===== config.mk =====
export PLATFORM = ihp-sg13g2
export DESIGN_NAME = multicycle_main_control
export DESIGN_NICKNAME = d
export VERILOG_FILES = /design/src/rtl/multicycle_main_control_pkg.sv /design/src/rtl/multicycle_ctrl_outdec.sv /design/src/rtl/multicycle_main_control.sv
export SDC_FILE = /design/constraint.sdc
export NUM_CORES = 1
export LEC_CHECK = 0
export BUFFER_PORTS_ARGS = -buffer_cell sg13g2_buf_2
export CORE_AREA = 18 18 81 84
export DETAILED_ROUTE_END_ITERATION = 12
export DIE_AREA = 0 0 99 102
export PLACE_DENSITY = 0.6
export SLEW_MARGIN = 20
export SYNTH_ARGS = -nofsm -noshare
export SYNTH_HDL_FRONTEND = slang
export SYNTH_SLANG_ARGS = --single-unit
export TNS_END_PERCENT = 30

===== constraint.sdc =====
create_clock -name clk -period 1 [get_ports clk]
set_input_delay 0.15 -clock clk [delete_from_list [all_inputs] [get_ports clk]]
set_output_delay 0.15 -clock clk [all_outputs]
set_load 0.005 [all_outputs]

===== src/rtl/multicycle_main_control_pkg.sv =====
// Shared definitions for the multi-cycle MIPS main control: opcodes, ALUop
// codes, datapath select codes, state encodings and the control-word layout.
package multicycle_main_control_pkg;

    // Instruction opcodes (instr[31:26])
    localparam logic [5:0] OP_RTYPE = 6'b000000;
    localparam logic [5:0] OP_LW    = 6'b100011;
    localparam logic [5:0] OP_SW    = 6'b101011;
    localparam logic [5:0] OP_BEQ   = 6'b000100;
    localparam logic [5:0] OP_ADDI  = 6'b001000;
    localparam logic [5:0] OP_J     = 6'b000010;

    // ALUop codes handed to the ALU control decoder
    localparam logic [1:0] ALUOP_ADD   = 2'b00;
    localparam logic [1:0] ALUOP_SUB   = 2'b01;
    localparam logic [1:0] ALUOP_FUNCT = 2'b10;

    // ALU operand B select
    localparam logic [1:0] SRCB_REG    = 2'b00;
    localparam logic [1:0] SRCB_FOUR   = 2'b01;
    localparam logic [1:0] SRCB_IMM    = 2'b10;
    localparam logic [1:0] SRCB_IMM_SH = 2'b11;

    // PC source select
    localparam logic [1:0] PCSRC_ALU    = 2'b00;
    localparam logic [1:0] PCSRC_ALUOUT = 2'b01;
    localparam logic [1:0] PCSRC_JUMP   = 2'b10;

    // Native width of the state encoding
    localparam int STATE_BITS = 4;

    typedef enum logic [3:0] {
        S_FETCH   = 4'd0,
        S_DECODE  = 4'd1,
        S_MEMADR  = 4'd2,
        S_MEMRD   = 4'd3,
        S_MEMWB   = 4'd4,
        S_MEMWR   = 4'd5,
        S_EXEC    = 4'd6,
        S_RWB     = 4'd7,
        S_BRANCH  = 4'd8,
        S_ADDI_EX = 4'd9,
        S_ADDI_WB = 4'd10,
        S_JUMP    = 4'd11
    } state_e;

    // One datapath control word
    typedef struct packed {
        logic       pc_write;
        logic       pc_write_cond;
        logic       i_or_d;
        logic       mem_read;
        logic       mem_write;
        logic       ir_write;
        logic       mem_to_reg;
        logic [1:0] pc_source;
        logic [1:0] alu_op;
        logic       alu_src_a;
        logic [1:0] alu_src_b;
        logic       reg_write;
        logic       reg_dst;
        logic       instr_done;
        logic       illegal_op;
    } ctrl_t;

    // True for the opcodes this controller knows how to sequence
    function automatic logic op_supported(input logic [5:0] op);
        logic ok;
        case (op)
            OP_RTYPE, OP_LW, OP_SW, OP_BEQ, OP_ADDI, OP_J: ok = 1'b1;
            default:                                      ok = 1'b0;
        endcase
        return ok;
    endfunction

endpackage


===== src/rtl/multicycle_ctrl_outdec.sv =====
// Combinational state-to-control-word decoder. Everything is a pure function
// of the current state except the FETCH load strobes and the MEMWR done pulse,
// which follow the effective memory-ready, and illegal_op in DECODE.
module multicycle_ctrl_outdec
    import multicycle_main_control_pkg::*;
(
    input  state_e     state_i,
    input  logic       rdy_i,
    input  logic [5:0] opcode_i,
    input  logic       reset_i,
    output ctrl_t      ctrl_o
);

    // Decode the control word; reset and unused encodings force all zeros
    always_comb begin
        ctrl_o = '0;
        if (reset_i) begin
            ctrl_o = '0;
        end else begin
            case (state_i)
                S_FETCH: begin
                    ctrl_o.mem_read  = 1'b1;
                    ctrl_o.alu_src_b = SRCB_FOUR;
                    ctrl_o.alu_op    = ALUOP_ADD;
                    ctrl_o.pc_source = PCSRC_ALU;
                    ctrl_o.ir_write  = rdy_i;
                    ctrl_o.pc_write  = rdy_i;
                end
                S_DECODE: begin
                    ctrl_o.alu_src_b  = SRCB_IMM_SH;
                    ctrl_o.alu_op     = ALUOP_ADD;
                    ctrl_o.illegal_op = ~op_supported(opcode_i);
                end
                S_MEMADR: begin
                    ctrl_o.alu_src_a = 1'b1;
                    ctrl_o.alu_src_b = SRCB_IMM;
                    ctrl_o.alu_op    = ALUOP_ADD;
                end
                S_MEMRD: begin
                    ctrl_o.mem_read = 1'b1;
                    ctrl_o.i_or_d   = 1'b1;
                end
                S_MEMWB: begin
                    ctrl_o.reg_write  = 1'b1;
                    ctrl_o.mem_to_reg = 1'b1;
                    ctrl_o.reg_dst    = 1'b0;
                    ctrl_o.instr_done = 1'b1;
                end
                S_MEMWR: begin
                    ctrl_o.mem_write  = 1'b1;
                    ctrl_o.i_or_d     = 1'b1;
                    ctrl_o.instr_done = rdy_i;
                end
                S_EXEC: begin
                    ctrl_o.alu_src_a = 1'b1;
                    ctrl_o.alu_src_b = SRCB_REG;
                    ctrl_o.alu_op    = ALUOP_FUNCT;
                end
                S_RWB: begin
                    ctrl_o.reg_write  = 1'b1;
                    ctrl_o.reg_dst    = 1'b1;
                    ctrl_o.mem_to_reg = 1'b0;
                    ctrl_o.instr_done = 1'b1;
                end
                S_BRANCH: begin
                    ctrl_o.alu_src_a     = 1'b1;
                    ctrl_o.alu_src_b     = SRCB_REG;
                    ctrl_o.alu_op        = ALUOP_SUB;
                    ctrl_o.pc_write_cond = 1'b1;
                    ctrl_o.pc_source     = PCSRC_ALUOUT;
                    ctrl_o.instr_done    = 1'b1;
                end
                S_ADDI_EX: begin
                    ctrl_o.alu_src_a = 1'b1;
                    ctrl_o.alu_src_b = SRCB_IMM;
                    ctrl_o.alu_op    = ALUOP_ADD;
                end
                S_ADDI_WB: begin
                    ctrl_o.reg_write  = 1'b1;
                    ctrl_o.reg_dst    = 1'b0;
                    ctrl_o.mem_to_reg = 1'b0;
                    ctrl_o.instr_done = 1'b1;
                end
                S_JUMP: begin
                    ctrl_o.pc_write   = 1'b1;
                    ctrl_o.pc_source  = PCSRC_JUMP;
                    ctrl_o.instr_done = 1'b1;
                end
                default: begin
                    ctrl_o = '0;
                end
            endcase
        end
    end

endmodule


===== src/rtl/multicycle_main_control.sv =====
// Main control FSM for the multi-cycle MIPS datapath. Holds the state register
// and next-state logic; the control word comes from multicycle_ctrl_outdec.
// Outputs are zero in any cycle where reset is sampled high, so an aborted
// instruction cannot complete a memory or register write.
module multicycle_main_control
    import multicycle_main_control_pkg::*;
#(
    parameter bit USE_MEM_READY = 1'b1,
    parameter int STATE_W       = 4
) (
    input  logic               clk,
    input  logic               reset,
    input  logic [5:0]         opcode,
    input  logic               mem_ready,
    output logic               pc_write,
    output logic               pc_write_cond,
    output logic               i_or_d,
    output logic               mem_read,
    output logic               mem_write,
    output logic               ir_write,
    output logic               mem_to_reg,
    output logic [1:0]         pc_source,
    output logic [1:0]         alu_op,
    output logic               alu_src_a,
    output logic [1:0]         alu_src_b,
    output logic               reg_write,
    output logic               reg_dst,
    output logic               instr_done,
    output logic               illegal_op,
    output logic [STATE_W-1:0] state
);

    state_e state_q;
    state_e state_d;
    logic   rdy_s;
    ctrl_t  ctrl_s;

    // With single-cycle memory every access completes immediately
    assign rdy_s = USE_MEM_READY ? mem_ready : 1'b1;

    // Next-state selection; opcode only matters in DECODE and MEMADR
    always_comb begin
        state_d = S_FETCH;
        if (reset) begin
            state_d = S_FETCH;
        end else begin
            case (state_q)
                S_FETCH:   state_d = rdy_s ? S_DECODE : S_FETCH;
                S_DECODE: begin
                    case (opcode)
                        OP_LW, OP_SW: state_d = S_MEMADR;
                        OP_RTYPE:     state_d = S_EXEC;
                        OP_BEQ:       state_d = S_BRANCH;
                        OP_ADDI:      state_d = S_ADDI_EX;
                        OP_J:         state_d = S_JUMP;
                        default:      state_d = S_FETCH;
                    endcase
                end
                S_MEMADR: begin
                    case (opcode)
                        OP_LW:   state_d = S_MEMRD;
                        OP_SW:   state_d = S_MEMWR;
                        default: state_d = S_FETCH;
                    endcase
                end
                S_MEMRD:   state_d = rdy_s ? S_MEMWB : S_MEMRD;
                S_MEMWB:   state_d = S_FETCH;
                S_MEMWR:   state_d = rdy_s ? S_FETCH : S_MEMWR;
                S_EXEC:    state_d = S_RWB;
                S_RWB:     state_d = S_FETCH;
                S_BRANCH:  state_d = S_FETCH;
                S_ADDI_EX: state_d = S_ADDI_WB;
                S_ADDI_WB: state_d = S_FETCH;
                S_JUMP:    state_d = S_FETCH;
                default:   state_d = S_FETCH;
            endcase
        end
    end

    // State register with synchronous reset to FETCH
    always_ff @(posedge clk) begin
        if (reset) begin
            state_q <= S_FETCH;
        end else begin
            state_q <= state_d;
        end
    end

    multicycle_ctrl_outdec u_outdec (
        .state_i  (state_q),
        .rdy_i    (rdy_s),
        .opcode_i (opcode),
        .reset_i  (reset),
        .ctrl_o   (ctrl_s)
    );

    assign pc_write      = ctrl_s.pc_write;
    assign pc_write_cond = ctrl_s.pc_write_cond;
    assign i_or_d        = ctrl_s.i_or_d;
    assign mem_read      = ctrl_s.mem_read;
    assign mem_write     = ctrl_s.mem_write;
    assign ir_write      = ctrl_s.ir_write;
    assign mem_to_reg    = ctrl_s.mem_to_reg;
    assign pc_source     = ctrl_s.pc_source;
    assign alu_op        = ctrl_s.alu_op;
    assign alu_src_a     = ctrl_s.alu_src_a;
    assign alu_src_b     = ctrl_s.alu_src_b;
    assign reg_write     = ctrl_s.reg_write;
    assign reg_dst       = ctrl_s.reg_dst;
    assign instr_done    = ctrl_s.instr_done;
    assign illegal_op    = ctrl_s.illegal_op;
    assign state         = reset ? {STATE_W{1'b0}} : STATE_W'(state_q);

endmodule


==> flow_summary.toml, run 1 <==
[routing]
drtPass1Iterations = 4
remaining_drc_errors = 0
detailroute.via_count = 811
drtAntennaViolNets = 0
detail_route.wirelength_um = 3452
post_drt_via_cell_ratio = 5.632
detail_route.wl_per_cell_um = 23.97
detail_route.iter0.violations = 84

[sta]
timing_max_transition_violations_final = 0
timing.final.crit_share_pct = 103.3
fmaxAchievable_mhz = 967.8
setup_viol = 5
finalWorstPathRequiredPeriod_ns = 1.033
worstMarginPinSlew_ns = 0.2156
final.hold.worst_slack_ns = 0.3450
fanout_violations = 0
rsz_0062_raised_after_global_routing = "true"
final.setup.worst_slack_ns = -0.03331
slew-limit-headroom_pct = 91.40
fin_skew_ns = 0.0005195
hold_violations = 0

[synthesis]
synth_seq_area_share_pct = 18.24
synthDistinctLibCells = 25
syn_area_per_cell_um2 = 11.19
count_of_state_elements_after_synthesis = 4
yosysWarnings = 1
mappedNetlistArea_um2 = 1074
number_of_cells_produced_by_synthesis = 96

[clock_network]
cts-htree-levels = 1
clockRootBuffer = "buf_2"
clock-sinks = 4
cts_tree = "done"
clkSlewWorstSetupHoldPaths_ns = 0.03
clk_latency_ns = 0.13
number_of_buffers_added_by_the_clock_tree_synthesis_step = 3
cts_buffer_depth = 2

[grt]
grt_antenna_before_repair = 0
first_pass_grt_wire_length_um = 5198
grt_overflow = 0
number_of_global_route_vias_before_repair = 798
globalRouteTotalUtil_pct = 4.599
grt_start_max_net_pins = 9

[critical_path]
cp.arrival_ns = 0.88
cp_slowest_stage_delay_ns = 0.22
timing_worst_setup_path_type = "reg -> out"
worst_path_max_delay_cell = "dfrbpq_2"
worst_path_fanout_max = 6
start_kind = "flip-flop"
critPathCaptureType = "primary output"
cp.required_ns = 0.85
sequence_of_cells_on_the_critical_path = "nand2b_2, buf_1, nand3_1, a21oi_2, buf_2"

[cells_and_area]
register_cell_area_after_layout_um2 = 203.2
final.fill_count = 276
insertedDiodeCount = 0
regMostFlops = "state_q"
layout.cells.most_common = "buf_2"
largest_register_ff_count = 4
reg_top3 = "state_q x4"
final_cell_mix = "buf_2, o21ai_1, buf_1"
multi_input_comb_area_um2 = 865.5
synthToLayoutAreaGrowth_pct = 52.87
nets = 155
layout-drive-gt1-share_pct = 47.22

[placement]
place_hpwl_um = 2511
io_buffer_count = 30
gp_congestion = 0.5613
dpl_worst_slack_ns = 0.04423

[worst_hold_path]
timing.hold.worst.class = "in -> reg"

[floorplan]
coreArea_um2 = 4010
die-area_um2 = 10100
ios = 31
initial_utilization_pct = 26.79
chipWidth_um = 99
cell_rows = 17
tap_count = 0
dieHeight_um = 102

[status]
outcome = "complete, but fails checks"
violations = "negative setup slack"

[pwr]
power.static_leakage_uw = 0.1534
pwr_density_cell_nw_per_um2 = 271.9
peak_supply_drop_v = 0.002990

[job]
cap_violations = 0
[critical path, delay by kind of cell, from the launching register on]
family	cells	cell delay (ns)
buffers and inverters	2	0.20
DFF	1	0.22
AOI/OAI and AO/OA	1	0.09
and+or+nand+nor	2	0.25
[metrics by stage]
stage / util, % / cell area [um2] / cells / TNS, ns / power [uW]
2_1_floorplan: - / 1096 / 99 / 0 / 280.0
3_5_place_dp: 35.20 / 1412 / 136 / 0 / 321.9
6_report: 40.95 / 1642 / 144 / -0.06191 / 446.4
5_1_grt: 40.95 / 1642 / 144 / -0.9315 / 470.1
4_1_cts: 37.92 / 1520 / 142 / -0.009847 / 429.4
3_3_place_gp: 35.20 / 1412 / 136 / 0 / 320.6
[where the power goes]
group | switching, uW | internal (uW) | total (uW)
clock | 39.4 | 58.4 | 97.9
sequential | 2.20 | 221 | 224
combinational | 63.2 | 61.6 | 125
total | 105 | 341 | 446
[what timing repair did]
action,4_1_cts,5_1_grt
setup buffers,3,2
setup endpoints to repair,17,18
gates resized for setup,16,17
hold buffers,0,0
pin swaps,1,9
[cell usage after synthesis, drive strengths merged]
cell	instances	area share, %
a21oi	10	8.4
buf	9	7.8
nand2b	8	7.3
nor2	8	5.4
nor2b	8	6.8
nor4	8	9.1
o21ai	8	6.8
nor3	6	5.1
or2	6	5.1
dfrbpq	4	18
inv	4	2.0
and2	3	2.5
a221oi	2	2.7
and3	2	2.4
nand3	2	1.7
or3	2	2.4
xnor2	2	2.7
a22oi	1	1.0
nand2	1	0.68
or4	1	1.4
tiehi	1	0.68
[routing by layer]
| metal | vias up | GRT usage (%) | wire [um] |
|---|---|---|---|
| Metal5 | - | 0 | 0 |
| Metal4 | 0 | 0 | 78 |
| Metal1 | 428 | - | - |
| Metal3 | 18 | 6.615 | 1263 |
| Metal2 | 365 | 12.36 | 2110 |
[logic make-up after synthesis]
| family | count (synthesis) | synth area share [%] |
|---|---|---|
| flops | 4 | 18.24 |
| simple gates | 55 | 49.66 |
| buf+inv | 13 | 9.798 |
| xor+xnor | 2 | 2.703 |
| other cells | 1 | 0.6757 |
| compound gates | 21 | 18.92 |
[final cells by class]
type	count	area share (%)
Multi-Input combinational cell	78	52.71
Clock buffer	3	1.657
Sequential cell	4	12.38
Tie cell	4	1.768
Timing Repair Buffer	51	30.06
Inverter	4	1.436
[worst paths after layout]
kind	endpoint	cells after the start	start	slack (ns)
max reg2reg	state_q[0]	5	state_q[0]	-0.01
min	state_q[2]	4	opcode[2]	0.35
min reg2reg	state_q[3]	2	state_q[2]	0.46
max	reg_write	5	state_q[1]	-0.03
Note: power is estimated with default switching activity, not from simulation.
==> inputs of run 2 (changes only) <==
- CTS_BUF_LIST: unset -> sg13g2_buf_4 sg13g2_buf_8
==> flow_summary.toml, run 2 (synthesis results as in run 1) <==
[pwr]
power.static_leakage_uw = 0.1512
peak_supply_drop_v = 0.003353
power.switching_fraction_pct = 21.75
clock_power_share_pct = 30.0
pwr_density_cell_nw_per_um2 = 296.3
switchingPower_uw = 109.8
combPwrFrac_pct = 25.4
power.internal_uw = 394.9
seq_power_share_pct = 44.5

[cells_and_area]
register_cell_area_after_layout_um2 = 203.2
layout.cells.most_common = "buf_2"
final_cell_mix = "buf_2, buf_1, o21ai_1"
layout-drive-gt1-share_pct = 46.90
regMostFlops = "state_q"
largest_register_ff_count = 4
reg_top3 = "state_q x4"
final.fill_count = 272
synthToLayoutAreaGrowth_pct = 58.61
insertedDiodeCount = 0
multi_input_comb_area_um2 = 885.4
fin_cells = 145
nets = 156

[grt]
grt_start_max_net_pins = 9
number_of_global_route_vias_before_repair = 808
grt_overflow = 0
first_pass_grt_wire_length_um = 5284
globalRouteTotalUtil_pct = 4.683
grt_antenna_before_repair = 0

[sta]
timing.final.crit_share_pct = 105.7
fmaxAchievable_mhz = 946.3
finalWorstPathRequiredPeriod_ns = 1.057
timing_max_transition_violations_final = 0
setup_viol = 7
rsz_0062_raised_after_global_routing = "true"
hold_violations = 0
fin_skew_ns = 0.0004232
worstMarginPinSlew_ns = 0.2063
final.setup.worst_slack_ns = -0.05672
slew-limit-headroom_pct = 91.77
timing.setup.tns_ns = -0.1247
fanout_violations = 0

[routing]
remaining_drc_errors = 0
detail_route.iter0.violations = 73
detailroute.via_count = 819
post_drt_via_cell_ratio = 5.648
detail_route.wirelength_um = 3487
drtAntennaViolNets = 0
detail_route.wl_per_cell_um = 24.05
drtPass1Iterations = 4

[clock_network]
cts-hold-fix-buffers = 0
cts-htree-levels = 1
cts_tree = "done"
cts_buffer_depth = 2
clock-sinks = 4
clk_latency_ns = 0.15
clkSlewWorstSetupHoldPaths_ns = 0.03
number_of_buffers_added_by_the_clock_tree_synthesis_step = 3
clockRootBuffer = "buf_4"

[status]
violations = "negative setup slack"
outcome = "complete, but fails checks"

[critical_path]
timing.rr.start = "state_q[1]"
worst_r2r_path_depth = 6
critPathLaunch = "state_q[1]"
start_kind = "flip-flop"
timing_worst_setup_path_type = "reg -> out"
r2r_slack_ns = -0.01
worst_r2r_endpoint = "state_q[0]"
critPathCaptureType = "primary output"
worst_path_fanout_max = 6
cp-endpoint = "reg_write"
cp.arrival_ns = 0.91
cp.required_ns = 0.85

[floorplan]
dieHeight_um = 102
tap_count = 0
initial_utilization_pct = 26.79
ios = 31
chipWidth_um = 99
die-area_um2 = 10100
cell_rows = 17
coreArea_um2 = 4010

[placement]
gp_congestion = 0.5613
io_buffer_count = 30
place.detailed.instances = 136
place_hpwl_um = 2511

[job]
cap_violations = 0

[worst_hold_path]
worst_hold_path.num_cells = 5
timing.hold.worst.class = "in -> reg"
-- run 2: cell count changes in the layout (fill, tap and decap cells not counted), sizes merged --
| cell | previous run | this run |
|---|---|---|
| buf | 54 | 55 |
-- run 2: layout make-up --
cell class / count / area share [%]
multi-input combinational: 78 / 51.97
clock buffer: 3 / 2.556
tie: 4 / 1.704
sequential: 4 / 11.93
inverter: 4 / 1.278
timing repair buffer: 52 / 30.56
-- run 2: timing repair --
item	CTS	global route
cloned	0	0
resized for setup	17	19
setup buffers	3	3
pin swaps	2	8
setup endpoints to repair	18	18
endpoints found under the hold margin	0	0
-- run 2: worst max-delay path, stage by stage (launching register included) --
cell and delay [ns]:
dfrbpq_2 0.22, nand2b_2 0.13, buf_1 0.12, nand3_1 0.10
a21oi_1 0.09, buf_2 0.09
-- run 2: power by group through the flow --
stage          Clock, uW  Combinational (uW)  Sequential, uW
2_1_floorplan          0                56.5             224
3_3_place_gp           0                96.0             225
3_5_place_dp           0                97.0             225
4_1_cts              154                 106             224
5_1_grt              165                 139             225
6_report             152                 128             225
-- run 2: metal layers --
| metal | global-route usage [%] | wire, um | vias to the layer above | share of wire (%) |
|---|---|---|---|---|
| Metal2 | 12.74 | 2108 | 367 | 60 |
| Metal5 | 0 | 0 | - | 0 |
| Metal1 | - | - | 432 | - |
| Metal3 | 6.615 | 1288 | 20 | 37 |
| Metal4 | 0 | 90 | 0 | 2.6 |
-- run 2: how the worst min path moves through the flow --
stage / startpoint / endpoint
floorplan: reset / state_q[3]
global route: opcode[3] / state_q[2]
detailed placement: state_q[0] / state_q[2]
global placement: state_q[0] / state_q[2]
finish: opcode[3] / state_q[2]
CTS: opcode[3] / state_q[2]
-- run 2: metrics by stage --
| stage | util [%] | instance area, um2 | hold WS (ns) | total power, uW | setup WS, ns |
|---|---|---|---|---|---|
| finish | 42.49 | 1704 | 0.3242 | 504.8 | -0.05672 |
| CTS | 38.69 | 1551 | 0.3086 | 483.7 | -0.01339 |
| global placement | 35.20 | 1412 | 0.4357 | 320.6 | 0.06811 |
| global route | 42.49 | 1704 | 0.3434 | 528.5 | -0.1133 |
| detailed placement | 35.20 | 1412 | 0.4451 | 321.9 | 0.04423 |
| floorplan | - | 1096 | 0.2114 | 280.0 | 0.09407 |
==> inputs of run 3 (changes only) <==
- CELL_PAD_IN_SITES_DETAIL_PLACEMENT: unset -> 1
- CELL_PAD_IN_SITES_GLOBAL_PLACEMENT: unset -> 2
- CORE_AREA: 18 18 81 84 -> unset
- CORE_MARGIN: unset -> 18
- CORE_UTILIZATION: unset -> 27
- DIE_AREA: 0 0 99 102 -> unset
- PLACE_DENSITY: 0.6 -> 0.92
==> flow_summary.toml, run 3 (synthesis results as in run 1) <==
[cells_and_area]
postLayoutCellArea_um2 = 1738
reg_top3 = "state_q x4"
largest_register_ff_count = 4
layout.cells.most_common = "buf_2"
final_cell_mix = "buf_2, buf_1, a21oi_1"
fin_cells = 150
layout-drive-gt1-share_pct = 42.67
postLayoutCoreUtil_pct = 46.06
synthToLayoutAreaGrowth_pct = 61.82
regMostFlops = "state_q"
insertedDiodeCount = 0
nets = 161

[floorplan]
cell_rows = 16
die-area_um2 = 9816
initial_utilization_pct = 28.46
tap_count = 0
ios = 31
dieHeight_um = 99.08
coreArea_um2 = 3774
chipWidth_um = 99.08

[sta]
fanout_violations = 0
setup_viol = 7
timing_max_transition_violations_final = 0
final.hold.worst_slack_ns = 0.3089
worstMarginPinSlew_ns = 0.2189
timing.final.crit_share_pct = 103.1
fin_skew_ns = 0.0009430
finalWorstPathRequiredPeriod_ns = 1.031
rsz_0062_raised_after_global_routing = "true"
hold_violations = 0
fmaxAchievable_mhz = 970.3
slew-limit-headroom_pct = 91.27
final.setup.worst_slack_ns = -0.03063

[routing]
post_drt_via_cell_ratio = 5.947
remaining_drc_errors = 0
detail_route.wl_per_cell_um = 26.95
detail_route.wirelength_um = 4042
detailroute.via_count = 892
drtPass1Iterations = 4
detail_route.iter0.violations = 97
drtAntennaViolNets = 0

[critical_path]
cp.arrival_ns = 0.88
sequence_of_cells_on_the_critical_path = "nand2b_2, buf_8, o21ai_1, nor3_1, buf_2"
timing_worst_setup_path_type = "reg -> out"
worst_path_fanout_max = 5
cp.required_ns = 0.85
crit_family = "simple AND/OR/NAND/NOR gates"
worst_path_max_delay_cell = "dfrbpq_2"
cp_slowest_stage_delay_ns = 0.20
worst-path-buf-inv = 2
start_kind = "flip-flop"
critPathCaptureType = "primary output"

[pwr]
power.internal_uw = 390.9
seq_power_share_pct = 44.3
power.static_leakage_uw = 0.1226
power.switching_fraction_pct = 23.17
switchingPower_uw = 117.9
peak_supply_drop_v = 0.001867
combPwrFrac_pct = 24.4
clock_power_share_pct = 31.2
pwr_density_cell_nw_per_um2 = 292.8

[job]
cap_violations = 0

[grt]
globalRouteTotalUtil_pct = 5.718
number_of_global_route_vias_before_repair = 937
grt_overflow = 0
grt_antenna_before_repair = 0
grt_start_max_net_pins = 9
first_pass_grt_wire_length_um = 6148

[placement]
place_hpwl_um = 2868
placed_cell_area_um2 = 1428
dpl_worst_slack_ns = 0.001395
gp_congestion = 0.4899
io_buffer_count = 30
place.detailed.instances = 137

[clock_network]
number_of_buffers_added_by_the_clock_tree_synthesis_step = 3
cts_buffer_depth = 2
clk_latency_ns = 0.16
clkSlewWorstSetupHoldPaths_ns = 0.03
clockRootBuffer = "buf_4"
cts-htree-levels = 1
clock-sinks = 4
cts-hold-fix-buffers = 0
cts_tree = "done"

[status]
outcome = "complete, but fails checks"
violations = "negative setup slack"

[worst_hold_path]
timing.hold.worst.class = "in -> reg"
[run 3: power groups by stage]
stage / Combinational (uW) / Sequential, uW / Clock [uW]
after CTS: 106 / 224 / 155
after global placement: 93.5 / 225 / 0
after floorplan: 56.5 / 224 / 0
after global routing: 137 / 226 / 170
final: 124 / 226 / 159
after detailed placement: 97.4 / 226 / 0
[run 3: path summary, 6_finish.rpt]
check,from,to,slack (ns),cells after the start
max,state_q[1],instr_done,-0.03,5
min,opcode[2],state_q[3],0.31,3
max reg2reg,state_q[1],state_q[2],0.02,7
min reg2reg,state_q[2],state_q[3],0.41,2
[run 3: through the flow]
stage,TNS (ns),power (uW)
3_3_place_gp,0,318.9
6_report,-0.1199,508.9
2_1_floorplan,0,280.0
3_5_place_dp,0,323.0
5_1_grt,-0.8095,533.0
4_1_cts,-0.08735,484.8
[run 3: per-layer routing]
| layer | GRT usage (%) | vias to the layer above | routed length (um) |
|---|---|---|---|
| Metal5 | 0 | - | 0 |
| Metal4 | 0 | 0 | 139 |
| Metal3 | 7.666 | 27 | 1684 |
| Metal2 | 16.34 | 426 | 2217 |
| Metal1 | - | 439 | - |
[run 3: worst min-delay path, cell delays in order]
cell      delay [ns]
buf_2           0.07
a221oi_1        0.14
nor4_1          0.06
[run 3: area by class of cell]
| class | count | area (um2) |
|---|---|---|
| Clock buffer | 3 | 43.55 |
| Fill cell | 295 | 2036 |
| Inverter | 4 | 23.59 |
| Multi-Input combinational cell | 78 | 840.1 |
| Sequential cell | 4 | 203.2 |
| Tie cell | 4 | 29.03 |
| Timing Repair Buffer | 57 | 598.8 |
[run 3: what timing repair did]
| item | CTS | global route |
|---|---|---|
| resized for setup | 15 | 19 |
| endpoints found under the hold margin | 0 | 0 |
| endpoints found under the setup margin | 17 | 20 |
| setup buffers | 8 | 2 |
| pin swaps | 2 | 8 |
